File: config.mk
export PLATFORM = asap7
export DESIGN_NAME = pc_fetch_sequencer
export DESIGN_NICKNAME = d
export VERILOG_FILES = /design/src/rtl/pc_fetch_sequencer.sv
export SDC_FILE = /design/constraint.sdc
export NUM_CORES = 1
export LEC_CHECK = 0
export ABC_AREA = 1
export BUFFER_PORTS_ARGS = -buffer_cell BUFx2_ASAP7_75t_R
export CAP_MARGIN = 20
export CORE_ASPECT_RATIO = 2
export CORE_MARGIN = 3
export CORE_UTILIZATION = 44
export CORNER = BC
export CTS_CLUSTER_DIAMETER = 30
export DETAILED_ROUTE_END_ITERATION = 10
export GPL_ROUTABILITY_DRIVEN = 0
export PLACE_DENSITY = 0.79
export SYNTH_ARGS = -nofsm -noshare
export SYNTH_HDL_FRONTEND = slang
export SYNTH_SLANG_ARGS = --single-unit
export TNS_END_PERCENT = 20
File: constraint.sdc
# times in ps, capacitances in fF
create_clock -name i_clk -period 226 [get_ports i_clk]
set_input_delay 45.2 -clock i_clk [delete_from_list [all_inputs] [get_ports i_clk]]
set_output_delay 45.2 -clock i_clk [all_outputs]
set_load 10 [all_outputs]
File: src/rtl/pc_fetch_sequencer.sv
// Program counter owner and single-outstanding IMEM fetch sequencer feeding IF/ID.
// Applies EX redirects, flushes wrong-path work, discards stale responses and absorbs stalls.
//
// state | meaning
// BOOT  | one idle cycle after reset release, no request
// RUN   | issue fetch request at pc when IF/ID can accept
// WAIT  | request granted, waiting for the response
// HOLD  | response captured during a stall, presented from hold regs
// DRAIN | redirect left a response outstanding; discard it on arrival
// HALT  | misaligned redirect target seen; idle until reset
module pc_fetch_sequencer #(
    parameter int unsigned         XLEN     = 32,
    parameter logic [XLEN-1:0]     RESET_PC = '0
) (
    input  logic            i_clk,
    input  logic            i_rst_n,
    input  logic            i_stall,
    input  logic            i_ex_valid,
    input  logic [1:0]      i_prePCSrc,
    input  logic [XLEN-1:0] i_branch_target,
    input  logic [XLEN-1:0] i_jalr_target,
    output logic            o_imem_req,
    output logic [XLEN-1:0] o_imem_addr,
    input  logic            i_imem_gnt,
    input  logic            i_imem_rvalid,
    input  logic [XLEN-1:0] i_imem_rdata,
    output logic            o_if_valid,
    output logic [XLEN-1:0] o_if_pc,
    output logic [XLEN-1:0] o_if_inst,
    output logic            o_flush,
    output logic            o_misalign
);

    typedef enum logic [2:0] {
        S_BOOT  = 3'd0,
        S_RUN   = 3'd1,
        S_WAIT  = 3'd2,
        S_HOLD  = 3'd3,
        S_DRAIN = 3'd4,
        S_HALT  = 3'd5
    } state_t;

    state_t            state_q, state_d;
    logic [XLEN-1:0]   pc_q, pc_d;
    logic [XLEN-1:0]   fetch_pc_q, fetch_pc_d;
    logic [XLEN-1:0]   hold_pc_q, hold_pc_d;
    logic [XLEN-1:0]   hold_inst_q, hold_inst_d;

    logic              redirect;
    logic              redirect_en;
    logic              target_misaligned;
    logic [XLEN-1:0]   jalr_aligned;
    logic [XLEN-1:0]   target;

    // jalr wins when both bits are set; its target always has bit 0 cleared.
    assign jalr_aligned      = i_jalr_target & ~XLEN'(1);
    assign target            = i_prePCSrc[1] ? jalr_aligned : i_branch_target;
    assign redirect          = i_ex_valid & (|i_prePCSrc);
    assign redirect_en       = redirect && (state_q != S_BOOT) && (state_q != S_HALT);
    assign target_misaligned = |target[1:0];

    assign o_imem_addr = pc_q;

    always_comb begin
        state_d     = state_q;
        pc_d        = pc_q;
        fetch_pc_d  = fetch_pc_q;
        hold_pc_d   = hold_pc_q;
        hold_inst_d = hold_inst_q;
        o_imem_req  = 1'b0;
        o_if_valid  = 1'b0;
        o_if_pc     = '0;
        o_if_inst   = '0;
        o_flush     = 1'b0;
        o_misalign  = 1'b0;

        if (redirect_en) begin
            o_flush = 1'b1;
            if (target_misaligned) begin
                o_misalign = 1'b1;
                state_d    = S_HALT;
            end else begin
                pc_d = target;
                unique case (state_q)
                    S_WAIT:  state_d = i_imem_rvalid ? S_RUN : S_DRAIN;
                    S_HOLD:  state_d = S_RUN;
                    default: state_d = state_q;
                endcase
            end
        end else begin
            unique case (state_q)
                S_BOOT: begin
                    state_d = S_RUN;
                end
                S_RUN: begin
                    o_imem_req = ~i_stall;
                    if (!i_stall && i_imem_gnt) begin
                        fetch_pc_d = pc_q;
                        pc_d       = pc_q + XLEN'(4);
                        state_d    = S_WAIT;
                    end
                end
                S_WAIT: begin
                    if (i_imem_rvalid) begin
                        if (!i_stall) begin
                            o_if_valid = 1'b1;
                            o_if_pc    = fetch_pc_q;
                            o_if_inst  = i_imem_rdata;
                            state_d    = S_RUN;
                        end else begin
                            hold_pc_d   = fetch_pc_q;
                            hold_inst_d = i_imem_rdata;
                            state_d     = S_HOLD;
                        end
                    end
                end
                S_HOLD: begin
                    o_if_valid = 1'b1;
                    o_if_pc    = hold_pc_q;
                    o_if_inst  = hold_inst_q;
                    if (!i_stall) begin
                        state_d = S_RUN;
                    end
                end
                S_DRAIN: begin
                    if (i_imem_rvalid) begin
                        state_d = S_RUN;
                    end
                end
                S_HALT: begin
                    state_d = S_HALT;
                end
                default: begin
                    state_d = S_HALT;
                end
            endcase
        end
    end

    always_ff @(posedge i_clk or negedge i_rst_n) begin
        if (!i_rst_n) begin
            state_q     <= S_BOOT;
            pc_q        <= RESET_PC;
            fetch_pc_q  <= '0;
            hold_pc_q   <= '0;
            hold_inst_q <= '0;
        end else begin
            state_q     <= state_d;
            pc_q        <= pc_d;
            fetch_pc_q  <= fetch_pc_d;
            hold_pc_q   <= hold_pc_d;
            hold_inst_q <= hold_inst_d;
        end
    end

endmodule

Yosys cells after proc, flatten, opt, wreduce, memory -nomap -nowiden:

Cells that the tools add are included.
Widths: inputs -> output; s select.

* flip-flop bits (word level): 131
* input bits: 104
* output and inout port bits: 100
* word-level logic and storage cells: 66

* add/sub/neg operators: 1
* eq/ne operators: 11
* multiplexer cells: 32
* bitwise operators: 3
* reduce and logical (&&, ||, !) cells: 14

Operators by type and width (number)
* $mux 32: 11
* $pmux 32 s2: 2
* $add 32x3->32 const B: 1
* $mux 3: 7
* $ne 3x3->1 const B: 5
* $pmux 3 s5: 1
* $mux 1: 8
* $eq 3x2->1 const B: 2
* $pmux 3 s2: 1
* $reduce_and 3->1: 2
* $reduce_and 5->1: 1
* $ne 4x1->1 const B: 1
* $reduce_and 4->1: 1
* $reduce_bool 2->1: 2
* $reduce_or 2->1: 2
* $eq 3x1->1 const B: 1
* $eq 3x3->1 const B: 1
* $logic_and 1x1->1: 3
* $logic_not 3->1: 1
* $reduce_bool 3->1: 1
* $mux 2: 1
* $ne 2x2->1 const B: 1
* $not 1->1: 2
* $pmux 1 s2: 1
* 2 further kinds: 2

Depth between registers and ports, before layout:

Gate-level depths: netlist of the first run.

* depth after elaboration: 6
* gate-level depth with buffers: 10
* depth with buffers taken out: 9

Worst setup path before layout of the first run:

No wires, ideal clock.

* path kind: register -> output
* start point: register state_q[2]
* end point: output port o_if_inst[23]
* data arrival time: 207.4 ps
* data required time: 180.8 ps
* slack: -26.6 ps
* cell stages (with the launch flop): 8
* path buffers: 2
* cell sequence: DFFASRHQNx1 > INVx2 > NOR2x1 > AND3x1 > BUFx2 > BUFx2 > AO32x1 > AND2x2

* cells in the longest elaborated chain, start to end: 4
* elaborated cells between the ends (all ways): 8
* classes of those cells: 3 x eq/ne; 2 x mux; 3 x reduce/logical

Ends and longest elaborated chain
* start: declaration: line 43 `state_t state_q, state_d;`
* start signal: assignment: line 148 `state_q <= state_d;`
* branches (longest 3 deep; another with $pmux 32 s2)
* $mux 32 (*): line 77 `if (redirect_en) begin`
* end: declaration: line 29 `output logic [XLEN-1:0] o_if_inst,`

Every way passes the cells marked *.

Worst setup path in the final report of the first run:

* start point: register state_q[2]
* end point: output port o_if_pc[10]

* cells in the longest elaborated chain, start to end: 4
* elaborated cells between the ends (all ways): 8
* classes of those cells: 3 x eq/ne; 2 x mux; 3 x reduce/logical

Ends and longest elaborated chain
* branches (longest 3 deep; another with $pmux 32 s2)
* $mux 32 (*): line 77
* end: declaration: line 28 `output logic [XLEN-1:0] o_if_pc,`

Marks and branches as above.

==> flow_metrics.py, run 1 <==
metrics = {
    "drt": {
        "wl_m4_um": 587,
        "ant_nets": 0,
        "wl_per_cell_um": 2.30,
        "num_vias": 10639,
        "wl_m2_um": 1150,
        "wl_m3_um": 1830,
        "dr.pass1.iters": 4,
        "wirelength_um": 3670,
        "drt-initial-drc-count": 184,
        "via_per_inst": 6.67,
        "drc": 0,
    },
    "pwr": {
        "power_w": 0.00571,
        "powerDensity_mw_per_mm2": 30900,
        "peakVddDrop_mv": 8.56,
        "leakagePower_nw": 123,
    },
    "cts": {
        "clk_pin_slew_ps": 9,
        "cts_buffer_depth": 2,
        "cts_tree": "built",
        "cts_root_buf": "BUFx8",
        "htreeDepth": 4,
        "numClockSinks": 131,
        "clk_latency_ps": 60,
        "cts_buffers": 17,
    },
    "global_routing": {
        "grt_pass1_wl_um": 5510,
        "gr-total-overflow": 0,
        "grt_start_max_net_pins": 65,
        "grt_usage": 0.0782,
        "grt_pass1_vias": 9972,
    },
    "floorplan": {
        "fp.coreArea_um2": 291,
        "pin_count": 204,
        "start_util": 0.447,
        "fp.dieH_um": 30.3,
        "dieArea_um2": 550,
        "die_x_um": 18.2,
        "rows": 89,
    },
    "logic_synthesis": {
        "synth_fa_ha_area_frac": 0,
        "synthSimpleGateAreaFrac": 0.264,
        "synthArstFlopShare": 1.00,
        "synth_ff_type": "DFFASRHQNx1",
        "synth.distinct_cells": 30,
        "ys_seq_elements": 131,
        "synthXorXnorAreaFrac": 0.00864,
        "synth_commonest_cells": "148 x INVx1, 131 x DFFASRHQNx1, 111 x AO21x1, 110 x NAND2x1, 109 x NOR2x1",
        "syn_area_um2": 130,
        "yosys-top-cells-area": "DFFASRHQNx1 38%, AO21x1 7.5%, NAND2x1 7.4%, NOR2x1 7.3%, AND2x2 7.0%",
        "yosysMostFrequentCell": "INVx1",
        "synth_area_per_cell_um2": 0.124,
        "yosys_warnings": 1,
        "synth_compound_area_frac": 0.244,
        "synth_top_area_share": 0.382,
        "synth_comb_area_leader": "simple AND/OR/NAND/NOR gates",
        "synth_cells": 1048,
        "synth_top_area_cell": "DFFASRHQNx1",
        "ys_seq_area_frac": 0.382,
    },
    "worst_setup_path": {
        "max_stage_delay_ps": 46,
        "crit_buf_inv": 3,
        "crit_family": "simple AND/OR/NAND/NOR gates",
        "crit_fanout": 18,
        "slowest_stage": "DFFASRHQNx1",
        "cp-start-kind": "flip-flop",
        "worstSetupPathType": "reg -> out",
        "cp.required_ps": 181,
        "crit_chain": "INVx2, NOR2x2, AND3x4, BUFx12f, AO32x1, AND2x4, BUFx12f",
        "end_kind": "primary output",
        "arrival_ps": 243,
        "cpMostUsedCell": "BUFx12f",
    },
    "sta": {
        "drv_slew": 0,
        "post-route-min-period_ps": 288,
        "final_hold_viol_count": 0,
        "whs_ps": 3.20,
        "finalSetupViolCount": 141,
        "clock_skew_ps": 5.11,
        "final.setup.tns_ps": -4399,
        "rsz0062_at_grt": "yes",
        "fmax_mhz": 3470,
        "post-route-period-util": 1.27,
        "slew_headroom": 0.754,
        "worstMarginPinSlew_ps": 78.7,
        "worst_slack_ps": -62.1,
    },
    "layout": {
        "multiInputGateArea_um2": 71.4,
        "fillCellCount": 1254,
        "fin_cells": 1596,
        "n_antenna_cell": 0,
        "final_area_um2": 185,
        "area_delta_synth_final_pct": 42.0,
        "final_nets": 1509,
        "register_area_um2": 49.7,
        "drive_gt1_frac": 0.329,
    },
    "run_status": {
        "outcome": "finished, violations left",
        "violations": "negative setup slack",
    },
    "placement": {
        "dp.cells": 1538,
        "io_buffers": 202,
        "hpwlAfterDp_um": 2750,
        "placed_cell_area_um2": 161,
    },
    "worst_hold_path": {
        "hold_path_class": "in -> async",
    },
    "job": {
        "maxCapViolations": 0,
    },
}
registers in the layout, indices dropped and copies added, names as in the netlist:
register / count
o_imem_addr: 32
hold_inst_q: 32
fetch_pc_q: 32
hold_pc_q: 32
state_q: 3
logic make-up (layout without fill, tap and decap cells):
kind of cell / count (synthesis) / in the layout
other cells: 1 / 131
compound gates: 295 / 295
flops: 131 / 131
buf+inv: 236 / 475
xor+xnor: 7 / 7
simple gates: 378 / 379
metrics by stage:
stage	util	worst slack, ps
global placement	0.553	-11.8
CTS	0.622	-63.2
global route	0.635	-69.3
finish	0.635	-62.1
detailed placement	0.553	-11.8
floorplan	-	-0.459
cells in the final DEF (no fill, tap or decap), types with 2 or more instances in the layout:
cell and count:
NOR2x1 106, AO32x1 64, XOR2x2 5, AOI21x1 27
AND3x1 4, AND4x1 32, XNOR2x2 2, BUFx6f 32
OAI21x1 61, INVx4 4, BUFx16f 16, INVx1 145
BUFx8 2, BUFx4f 6, NAND3x1 7, TIEHIx1 131
BUFx3 51, AND2x4 61, INVx2 5, AOI22x1 18
OAI22x1 2, INVx5 3, OR2x2 2, BUFx2 132
OA21x2 11, AND3x4 3, OR4x1 2, BUFx12f 70
DFFASRHQNx1 131, AND2x2 43, BUFx12 5, NAND2x1 109
AO21x1 111, NOR2x2 4, NAND2x2 3
routing by layer:
metal / vias up / track usage / part of all wire
M1: 4031 / - / -
M2: 5731 / 0.150 / 0.31
M3: 799 / 0.161 / 0.50
M4: 76 / 0.0518 / 0.16
M5: 2 / 0.0191 / 0.027
M6: 0 / 0 / 0
M7: - / 0 / 0
worst register-to-register path, stage delays in order (launching register included):
cell,delay (ps)
DFFASRHQNx1,46
INVx2,14
BUFx6f,16
NOR2x2,8
BUFx3,16
INVx2,8
AOI21x1,17
BUFx3,21
NAND2x2,12
NAND2x2,16
BUFx6f,22
AO21x1,23
NAND2x1,8
area by class of cell:
cell class,instances,area share
Inverter,150,0.0359
Clock buffer,24,0.0364
Multi-Input combinational cell,681,0.387
Tie cell,131,0.0310
Clock inverter,8,0.00395
Sequential cell,131,0.269
Timing Repair Buffer,293,0.209
Tap cell,178,0.0281
final timing paths:
kind | startpoint | end | slack, ps | depth (start not counted)
worst min register to register | fetch_pc_q[6]$_DFFE_PN0P_ | hold_pc_q[6]$_DFFE_PN0P_ | 35 | 1
worst max register to register | state_q[2]$_DFFE_PN0P_ | o_imem_addr[8]$_DFFE_PN0P_ | -16 | 12
worst min-delay path | i_rst_n | hold_inst_q[21]$_DFFE_PN0P_ | 3 | 2
worst max-delay path | state_q[2]$_DFFE_PN0P_ | o_if_pc[10] | -62 | 7
max in group asynchronous | i_rst_n | hold_pc_q[23]$_DFFE_PN0P_ | 150 | 3
min in group i_clk | i_imem_rdata[31] | hold_inst_q[31]$_DFFE_PN0P_ | 11 | 3
timing repair:
| action | CTS | global route |
|---|---|---|
| resized for setup | 257 | 49 |
| pin swaps | 48 | 20 |
| setup endpoints to repair | 152 | 196 |
| gates cloned | 2 | 5 |
| hold buffers | 1 | 0 |
| endpoints found under the hold margin | 22 | 0 |
| setup buffers | 7 | 11 |
power breakdown:
| part | switching (W) | total (W) | internal [W] | leakage [nW] |
|---|---|---|---|---|
| clock network | 0.000430 | 0.00130 | 0.000869 | 7.26 |
| logic | 0.00171 | 0.00285 | 0.00115 | 101 |
| registers | 0.000303 | 0.00155 | 0.00125 | 14.4 |
| total | 0.00244 | 0.00571 | 0.00327 | 123 |
Power figures use the tool's default switching activity.
==> inputs of run 2 (changes only) <==
--- a/config.mk
+++ b/config.mk
@@ -10,12 +10,12 @@
 export CAP_MARGIN = 20
 export CORE_ASPECT_RATIO = 2
 export CORE_MARGIN = 3
-export CORE_UTILIZATION = 44
+export CORE_UTILIZATION = 50
 export CORNER = BC
 export CTS_CLUSTER_DIAMETER = 30
 export DETAILED_ROUTE_END_ITERATION = 10
 export GPL_ROUTABILITY_DRIVEN = 0
-export PLACE_DENSITY = 0.79
+export PLACE_DENSITY = 0.86
 export SYNTH_ARGS = -nofsm -noshare
 export SYNTH_HDL_FRONTEND = slang
 export SYNTH_SLANG_ARGS = --single-unit
==> run 2 against run 1 <==
The run still ends with negative setup slack unresolved. Worst setup slack worse by 3.9 ps. Wire length is 1.0% lower. Worst hold slack lost 0.78 ps. Via count is 0.32% higher. Sequential power barely moved. Register-to-register slack gained 13 ps. Die area is 8.9% lower. Clock power about the same. Critical path type unchanged.
==> flow_metrics.py, run 2 (synthesis gave the netlist of run 1 again) <==
metrics = {
    "sta": {
        "rsz0062_at_grt": "yes",
        "final.setup.tns_ps": -4036,
        "drv_slew": 0,
        "whs_ps": 2.42,
        "worstMarginPinSlew_ps": 98.6,
        "worst_slack_ps": -66.0,
        "final_hold_viol_count": 0,
        "clock_skew_ps": 6.76,
        "slew_headroom": 0.692,
        "post-route-min-period_ps": 292,
        "finalSetupViolCount": 87,
        "fmax_mhz": 3420,
        "post-route-period-util": 1.29,
    },
    "run_status": {
        "outcome": "finished, violations left",
        "violations": "negative setup slack",
    },
    "cts": {
        "cts_buffer_depth": 2,
        "cts_root_buf": "BUFx8",
        "numClockSinks": 131,
        "cts_buffers": 17,
        "clk_pin_slew_ps": 11,
        "cts_tree": "built",
        "htreeDepth": 4,
        "clk_latency_ps": 60,
    },
    "worst_setup_path": {
        "end_kind": "primary output",
        "r2r_end": "hold_pc_q[23]$_DFFE_PN0P_",
        "crit_fanout": 32,
        "rr_startpoint": "state_q[2]$_DFFE_PN0P_",
        "arrival_ps": 247,
        "reg2reg_slack_ps": -3,
        "cp-start-kind": "flip-flop",
        "r2r_cells": 10,
        "cp-endpoint": "o_if_inst[29]",
        "worstSetupPathType": "reg -> out",
        "startpoint": "state_q[1]$_DFFE_PN0P_",
        "cp.required_ps": 181,
    },
    "drt": {
        "via_per_inst": 6.78,
        "drt-initial-drc-count": 238,
        "wl_m3_um": 1790,
        "wl_m2_um": 1080,
        "wl_per_cell_um": 2.31,
        "wirelength_um": 3630,
        "drc": 0,
        "wl_m4_um": 630,
        "ant_nets": 0,
        "dr.pass1.iters": 4,
        "num_vias": 10673,
    },
    "floorplan": {
        "fp.coreArea_um2": 254,
        "dieArea_um2": 501,
        "die_x_um": 17.4,
        "rows": 83,
        "fp.dieH_um": 28.8,
        "start_util": 0.512,
        "pin_count": 204,
    },
    "global_routing": {
        "grt_pass1_wl_um": 5420,
        "grt_pass1_vias": 9949,
        "grt_usage": 0.0849,
        "gr-total-overflow": 0,
        "grt_start_max_net_pins": 41,
    },
    "placement": {
        "io_buffers": 202,
        "place_ws_ps": -15.5,
        "dp.cells": 1532,
        "hpwlAfterDp_um": 2720,
    },
    "layout": {
        "n_antenna_cell": 0,
        "fillCellCount": 1130,
        "final_nets": 1499,
        "drive_gt1_frac": 0.327,
        "final_cell_mix": "144 x INVx1, 134 x BUFx2, 131 x DFFASRHQNx1, 131 x TIEHIx1, 111 x AO21x1",
        "area_delta_synth_final_pct": 39.2,
        "final_common_cell": "INVx1",
        "fin_cells": 1574,
    },
    "pwr": {
        "power_w": 0.00561,
        "peakVddDrop_mv": 11.4,
        "powerDensity_mw_per_mm2": 31000,
        "leakagePower_nw": 118,
    },
    "worst_hold_path": {
        "hold_path_class": "in -> async",
    },
    "job": {
        "maxCapViolations": 0,
    },
}
[run 2: area by class of cell]
class	instances	area [µm²]	share of cell area
clock buffer	23	6.53	0.0361
sequential	131	49.7	0.275
timing repair buffer	283	35.4	0.196
inverter	150	6.65	0.0368
clock inverter	9	0.787	0.00435
tap	166	4.84	0.0268
multi-input combinational	681	71.3	0.394
tie	131	5.73	0.0317
[run 2: worst min path at each step]
stage | end | from | slack (ps) | depth (start not counted)
floorplan | fetch_pc_q[0]$_DFFE_PN0P_ | i_rst_n | 28 | 0
global placement | hold_pc_q[27]$_DFFE_PN0P_ | fetch_pc_q[27]$_DFFE_PN0P_ | 37 | 1
detailed placement | hold_pc_q[24]$_DFFE_PN0P_ | fetch_pc_q[24]$_DFFE_PN0P_ | 38 | 1
CTS | hold_inst_q[20]$_DFFE_PN0P_ | i_rst_n | 4 | 2
global route | hold_inst_q[20]$_DFFE_PN0P_ | i_rst_n | 3 | 2
finish | hold_inst_q[21]$_DFFE_PN0P_ | i_rst_n | 2 | 2
[run 2: what timing repair did]
action	CTS	global route
endpoints found under the setup margin	100	153
pin swaps	29	6
cloned	1	3
setup buffers	1	4
hold buffers	1	0
hold endpoints to repair	16	0
resized for setup	227	47
[run 2: through the flow]
step / instance area, µm² / util
global placement: 161 / 0.633
global route: 181 / 0.712
detailed placement: 161 / 0.633
floorplan: 140 / -
CTS: 178 / 0.699
finish: 181 / 0.712
[run 2: worst max-delay path: stages (launching register included)]
cell and delay, ps:
DFFASRHQNx1 54, INVx2 15, AND3x2 26, BUFx6f 20, AO32x1 25, AND2x4 14
BUFx3 19
[run 2: routing by layer]
metal  track usage  share of wire
M3           0.173           0.49
M6               0              0
M7               0              0
M2           0.161           0.30
M5          0.0273          0.039
M4          0.0542           0.17
[run 2: power breakdown]
group | internal [W] | leakage (nW) | total [W] | switching (W)
Clock | 0.000847 | 7.10 | 0.00128 | 0.000435
Sequential | 0.00125 | 14.4 | 0.00155 | 0.000304
Combinational | 0.00109 | 96.0 | 0.00278 | 0.00169
Total | 0.00319 | 118 | 0.00561 | 0.00242
==> inputs of run 3 (changes only) <==
--- a/config.mk
+++ b/config.mk
@@ -12,10 +12,10 @@
 export CORE_MARGIN = 3
 export CORE_UTILIZATION = 50
 export CORNER = BC
-export CTS_CLUSTER_DIAMETER = 30
+export CTS_CLUSTER_DIAMETER = 40
 export DETAILED_ROUTE_END_ITERATION = 10
 export GPL_ROUTABILITY_DRIVEN = 0
-export PLACE_DENSITY = 0.86
+export PLACE_DENSITY = 0.84
 export SYNTH_ARGS = -nofsm -noshare
 export SYNTH_HDL_FRONTEND = slang
 export SYNTH_SLANG_ARGS = --single-unit
==> constraint.sdc (replaced) <==
# times in ps, capacitances in fF
create_clock -name i_clk -period 340 [get_ports i_clk]
set_input_delay 68 -clock i_clk [delete_from_list [all_inputs] [get_ports i_clk]]
set_output_delay 68 -clock i_clk [all_outputs]
set_load 10 [all_outputs]
==> run 3 against run 2 <==
Worst setup slack gained 50 ps. Worst hold slack gained 11 ps. Critical path type unchanged. Via count shrank 3.5%. Highest routed layer unchanged. Sequential cell count is the same. Total power shrank 38%. Cell count shrank 3.2%. Non-clock buffer count shrank 48. The run still ends with negative setup slack unresolved. Final area shrank 11%.
==> flow_metrics.py, run 3 (synthesis gave the netlist of run 1 again) <==
metrics = {
    "layout": {
        "fillCellCount": 1290,
        "n_antenna_cell": 0,
        "fin_cells": 1524,
        "final_nets": 1450,
        "drive_gt1_frac": 0.296,
        "final_common_cell": "BUFx2",
        "multiInputGateArea_um2": 67.4,
        "area_delta_synth_final_pct": 23.8,
        "register_area_um2": 49.7,
        "final_cell_mix": "156 x BUFx2, 147 x INVx1, 131 x DFFASRHQNx1, 131 x TIEHIx1, 111 x AO21x1",
    },
    "drt": {
        "ant_nets": 0,
        "drt-initial-drc-count": 200,
        "via_per_inst": 6.76,
        "num_vias": 10297,
        "dr.pass1.iters": 4,
        "wl_per_cell_um": 2.21,
        "wirelength_um": 3370,
        "drc": 0,
    },
    "pwr": {
        "p_int_w": 0.00197,
        "peakVddDrop_mv": 7.09,
        "clkPwrFrac": 0.241,
        "pwr-share-comb": 0.459,
        "leakagePower_nw": 86.4,
        "p_seq_frac": 0.300,
        "powerDensity_mw_per_mm2": 21700,
        "p_sw_frac": 0.437,
        "p_switching_w": 0.00152,
    },
    "job": {
        "maxCapViolations": 0,
    },
    "sta": {
        "clock_skew_ps": 5.68,
        "fmax_mhz": 2810,
        "final_hold_viol_count": 0,
        "worstMarginPinSlew_ps": 158,
        "finalSetupViolCount": 26,
        "post-route-period-util": 1.05,
        "rsz0062_at_grt": "yes",
        "drv_slew": 0,
        "slew_headroom": 0.507,
        "whs_ps": 13.9,
        "worst_slack_ps": -16.1,
        "post-route-min-period_ps": 356,
    },
    "worst_setup_path": {
        "cp.required_ps": 272,
        "end_kind": "primary output",
        "slowest_stage": "DFFASRHQNx1",
        "max_stage_delay_ps": 53,
        "worstSetupPathType": "reg -> out",
        "cp-start-kind": "flip-flop",
        "arrival_ps": 288,
        "crit_fanout": 64,
        "crit_chain": "INVx2, AND3x2, BUFx10, AO32x1, AND2x2, BUFx2",
    },
    "global_routing": {
        "grt_pass1_vias": 9363,
        "gr-total-overflow": 0,
        "grt_start_max_net_pins": 83,
        "grt_pass1_wl_um": 5060,
        "grt_usage": 0.0789,
    },
    "cts": {
        "htreeDepth": 4,
        "cts-hold-fix-buffers": 0,
        "clk_latency_ps": 59,
        "cts_tree": "built",
        "cts_root_buf": "BUFx8",
        "cts_buffer_depth": 2,
        "numClockSinks": 131,
        "cts_buffers": 17,
        "clk_pin_slew_ps": 9,
    },
    "placement": {
        "dp.cells": 1485,
        "place_ws_ps": 34.6,
        "hpwlAfterDp_um": 2580,
        "io_buffers": 202,
    },
    "floorplan": {
        "fp.coreArea_um2": 254,
        "die_x_um": 17.4,
        "pin_count": 204,
        "fp.dieH_um": 28.8,
        "start_util": 0.512,
        "dieArea_um2": 501,
        "rows": 83,
    },
    "worst_hold_path": {
        "hold_path_class": "in -> async",
    },
    "run_status": {
        "outcome": "finished, violations left",
        "violations": "negative setup slack",
    },
}
## run 3: cell count changes in the layout (fill, tap and decap cells not counted), sizes merged
cell  before  now
BUF      306  260
INV      159  156
AND3       8    7
## run 3: worst max-delay path: cells and delay by family, from the launching register on
family / cells / cell delay [ps]
AOI/OAI and AO/OA: 1 / 45
buffers and inverters: 3 / 58
DFF: 1 / 53
and+or+nand+nor: 2 / 35
## run 3: repair_timing
item / in CTS / in global routing
setup endpoints to repair: 64 / 62
gates resized for setup: 16 / 49
setup buffers: 3 / 4
hold endpoints to repair: 0 / 0
cloned: 0 / 1
pin swaps: 0 / 4
## run 3: area by class of cell
| cell class | instances | area share |
|---|---|---|
| clock buffer | 25 | 0.0419 |
| sequential | 131 | 0.309 |
| inverter | 150 | 0.0411 |
| clock inverter | 6 | 0.00299 |
| timing repair buffer | 235 | 0.121 |
| multi-input combinational | 680 | 0.419 |
| tie | 131 | 0.0356 |
| tap | 166 | 0.0301 |
## run 3: final timing paths
kind | cells after the start | slack (ps) | startpoint | end
max | 6 | -16 | state_q[1]$_DFFE_PN0P_ | o_if_inst[26]
min | 1 | 14 | i_rst_n | hold_inst_q[16]$_DFFE_PN0P_
max reg2reg | 9 | 80 | state_q[2]$_DFFE_PN0P_ | o_imem_addr[28]$_DFFE_PN0P_
min reg2reg | 1 | 34 | fetch_pc_q[17]$_DFFE_PN0P_ | hold_pc_q[17]$_DFFE_PN0P_
max in group asynchronous | 2 | 224 | i_rst_n | hold_pc_q[20]$_DFFE_PN0P_
min in group i_clk | 3 | 33 | i_imem_rdata[30] | hold_inst_q[30]$_DFFE_PN0P_
## run 3: metrics by stage
stage	cell area (µm²)	TNS [ps]	util	power [W]
after floorplan	136	0	-	0.00239
after global placement	152	0	0.596	0.00260
after detailed placement	152	0	0.596	0.00262
after CTS	159	-0.0132	0.627	0.00348
after global routing	161	-38.8	0.633	0.00360
final	161	-233	0.633	0.00349
## run 3: metal layers
| metal | wire length, µm | vias up | GRT usage |
|---|---|---|---|
| M6 | 0 | 0 | 0 |
| M2 | 1040 | 5552 | 0.147 |
| M4 | 573 | 97 | 0.0564 |
| M1 | - | 3910 | - |
| M7 | 0 | - | 0 |
| M5 | 120 | 0 | 0.0225 |
| M3 | 1630 | 738 | 0.160 |
## run 3: power groups by stage
stage	logic (W)	registers, W	clock network, W
floorplan	0.00140	0.000997	0
global placement	0.00154	0.00106	0
detailed placement	0.00156	0.00106	0
CTS	0.00159	0.00105	0.000851
global route	0.00167	0.00106	0.000869
finish	0.00160	0.00105	0.000842
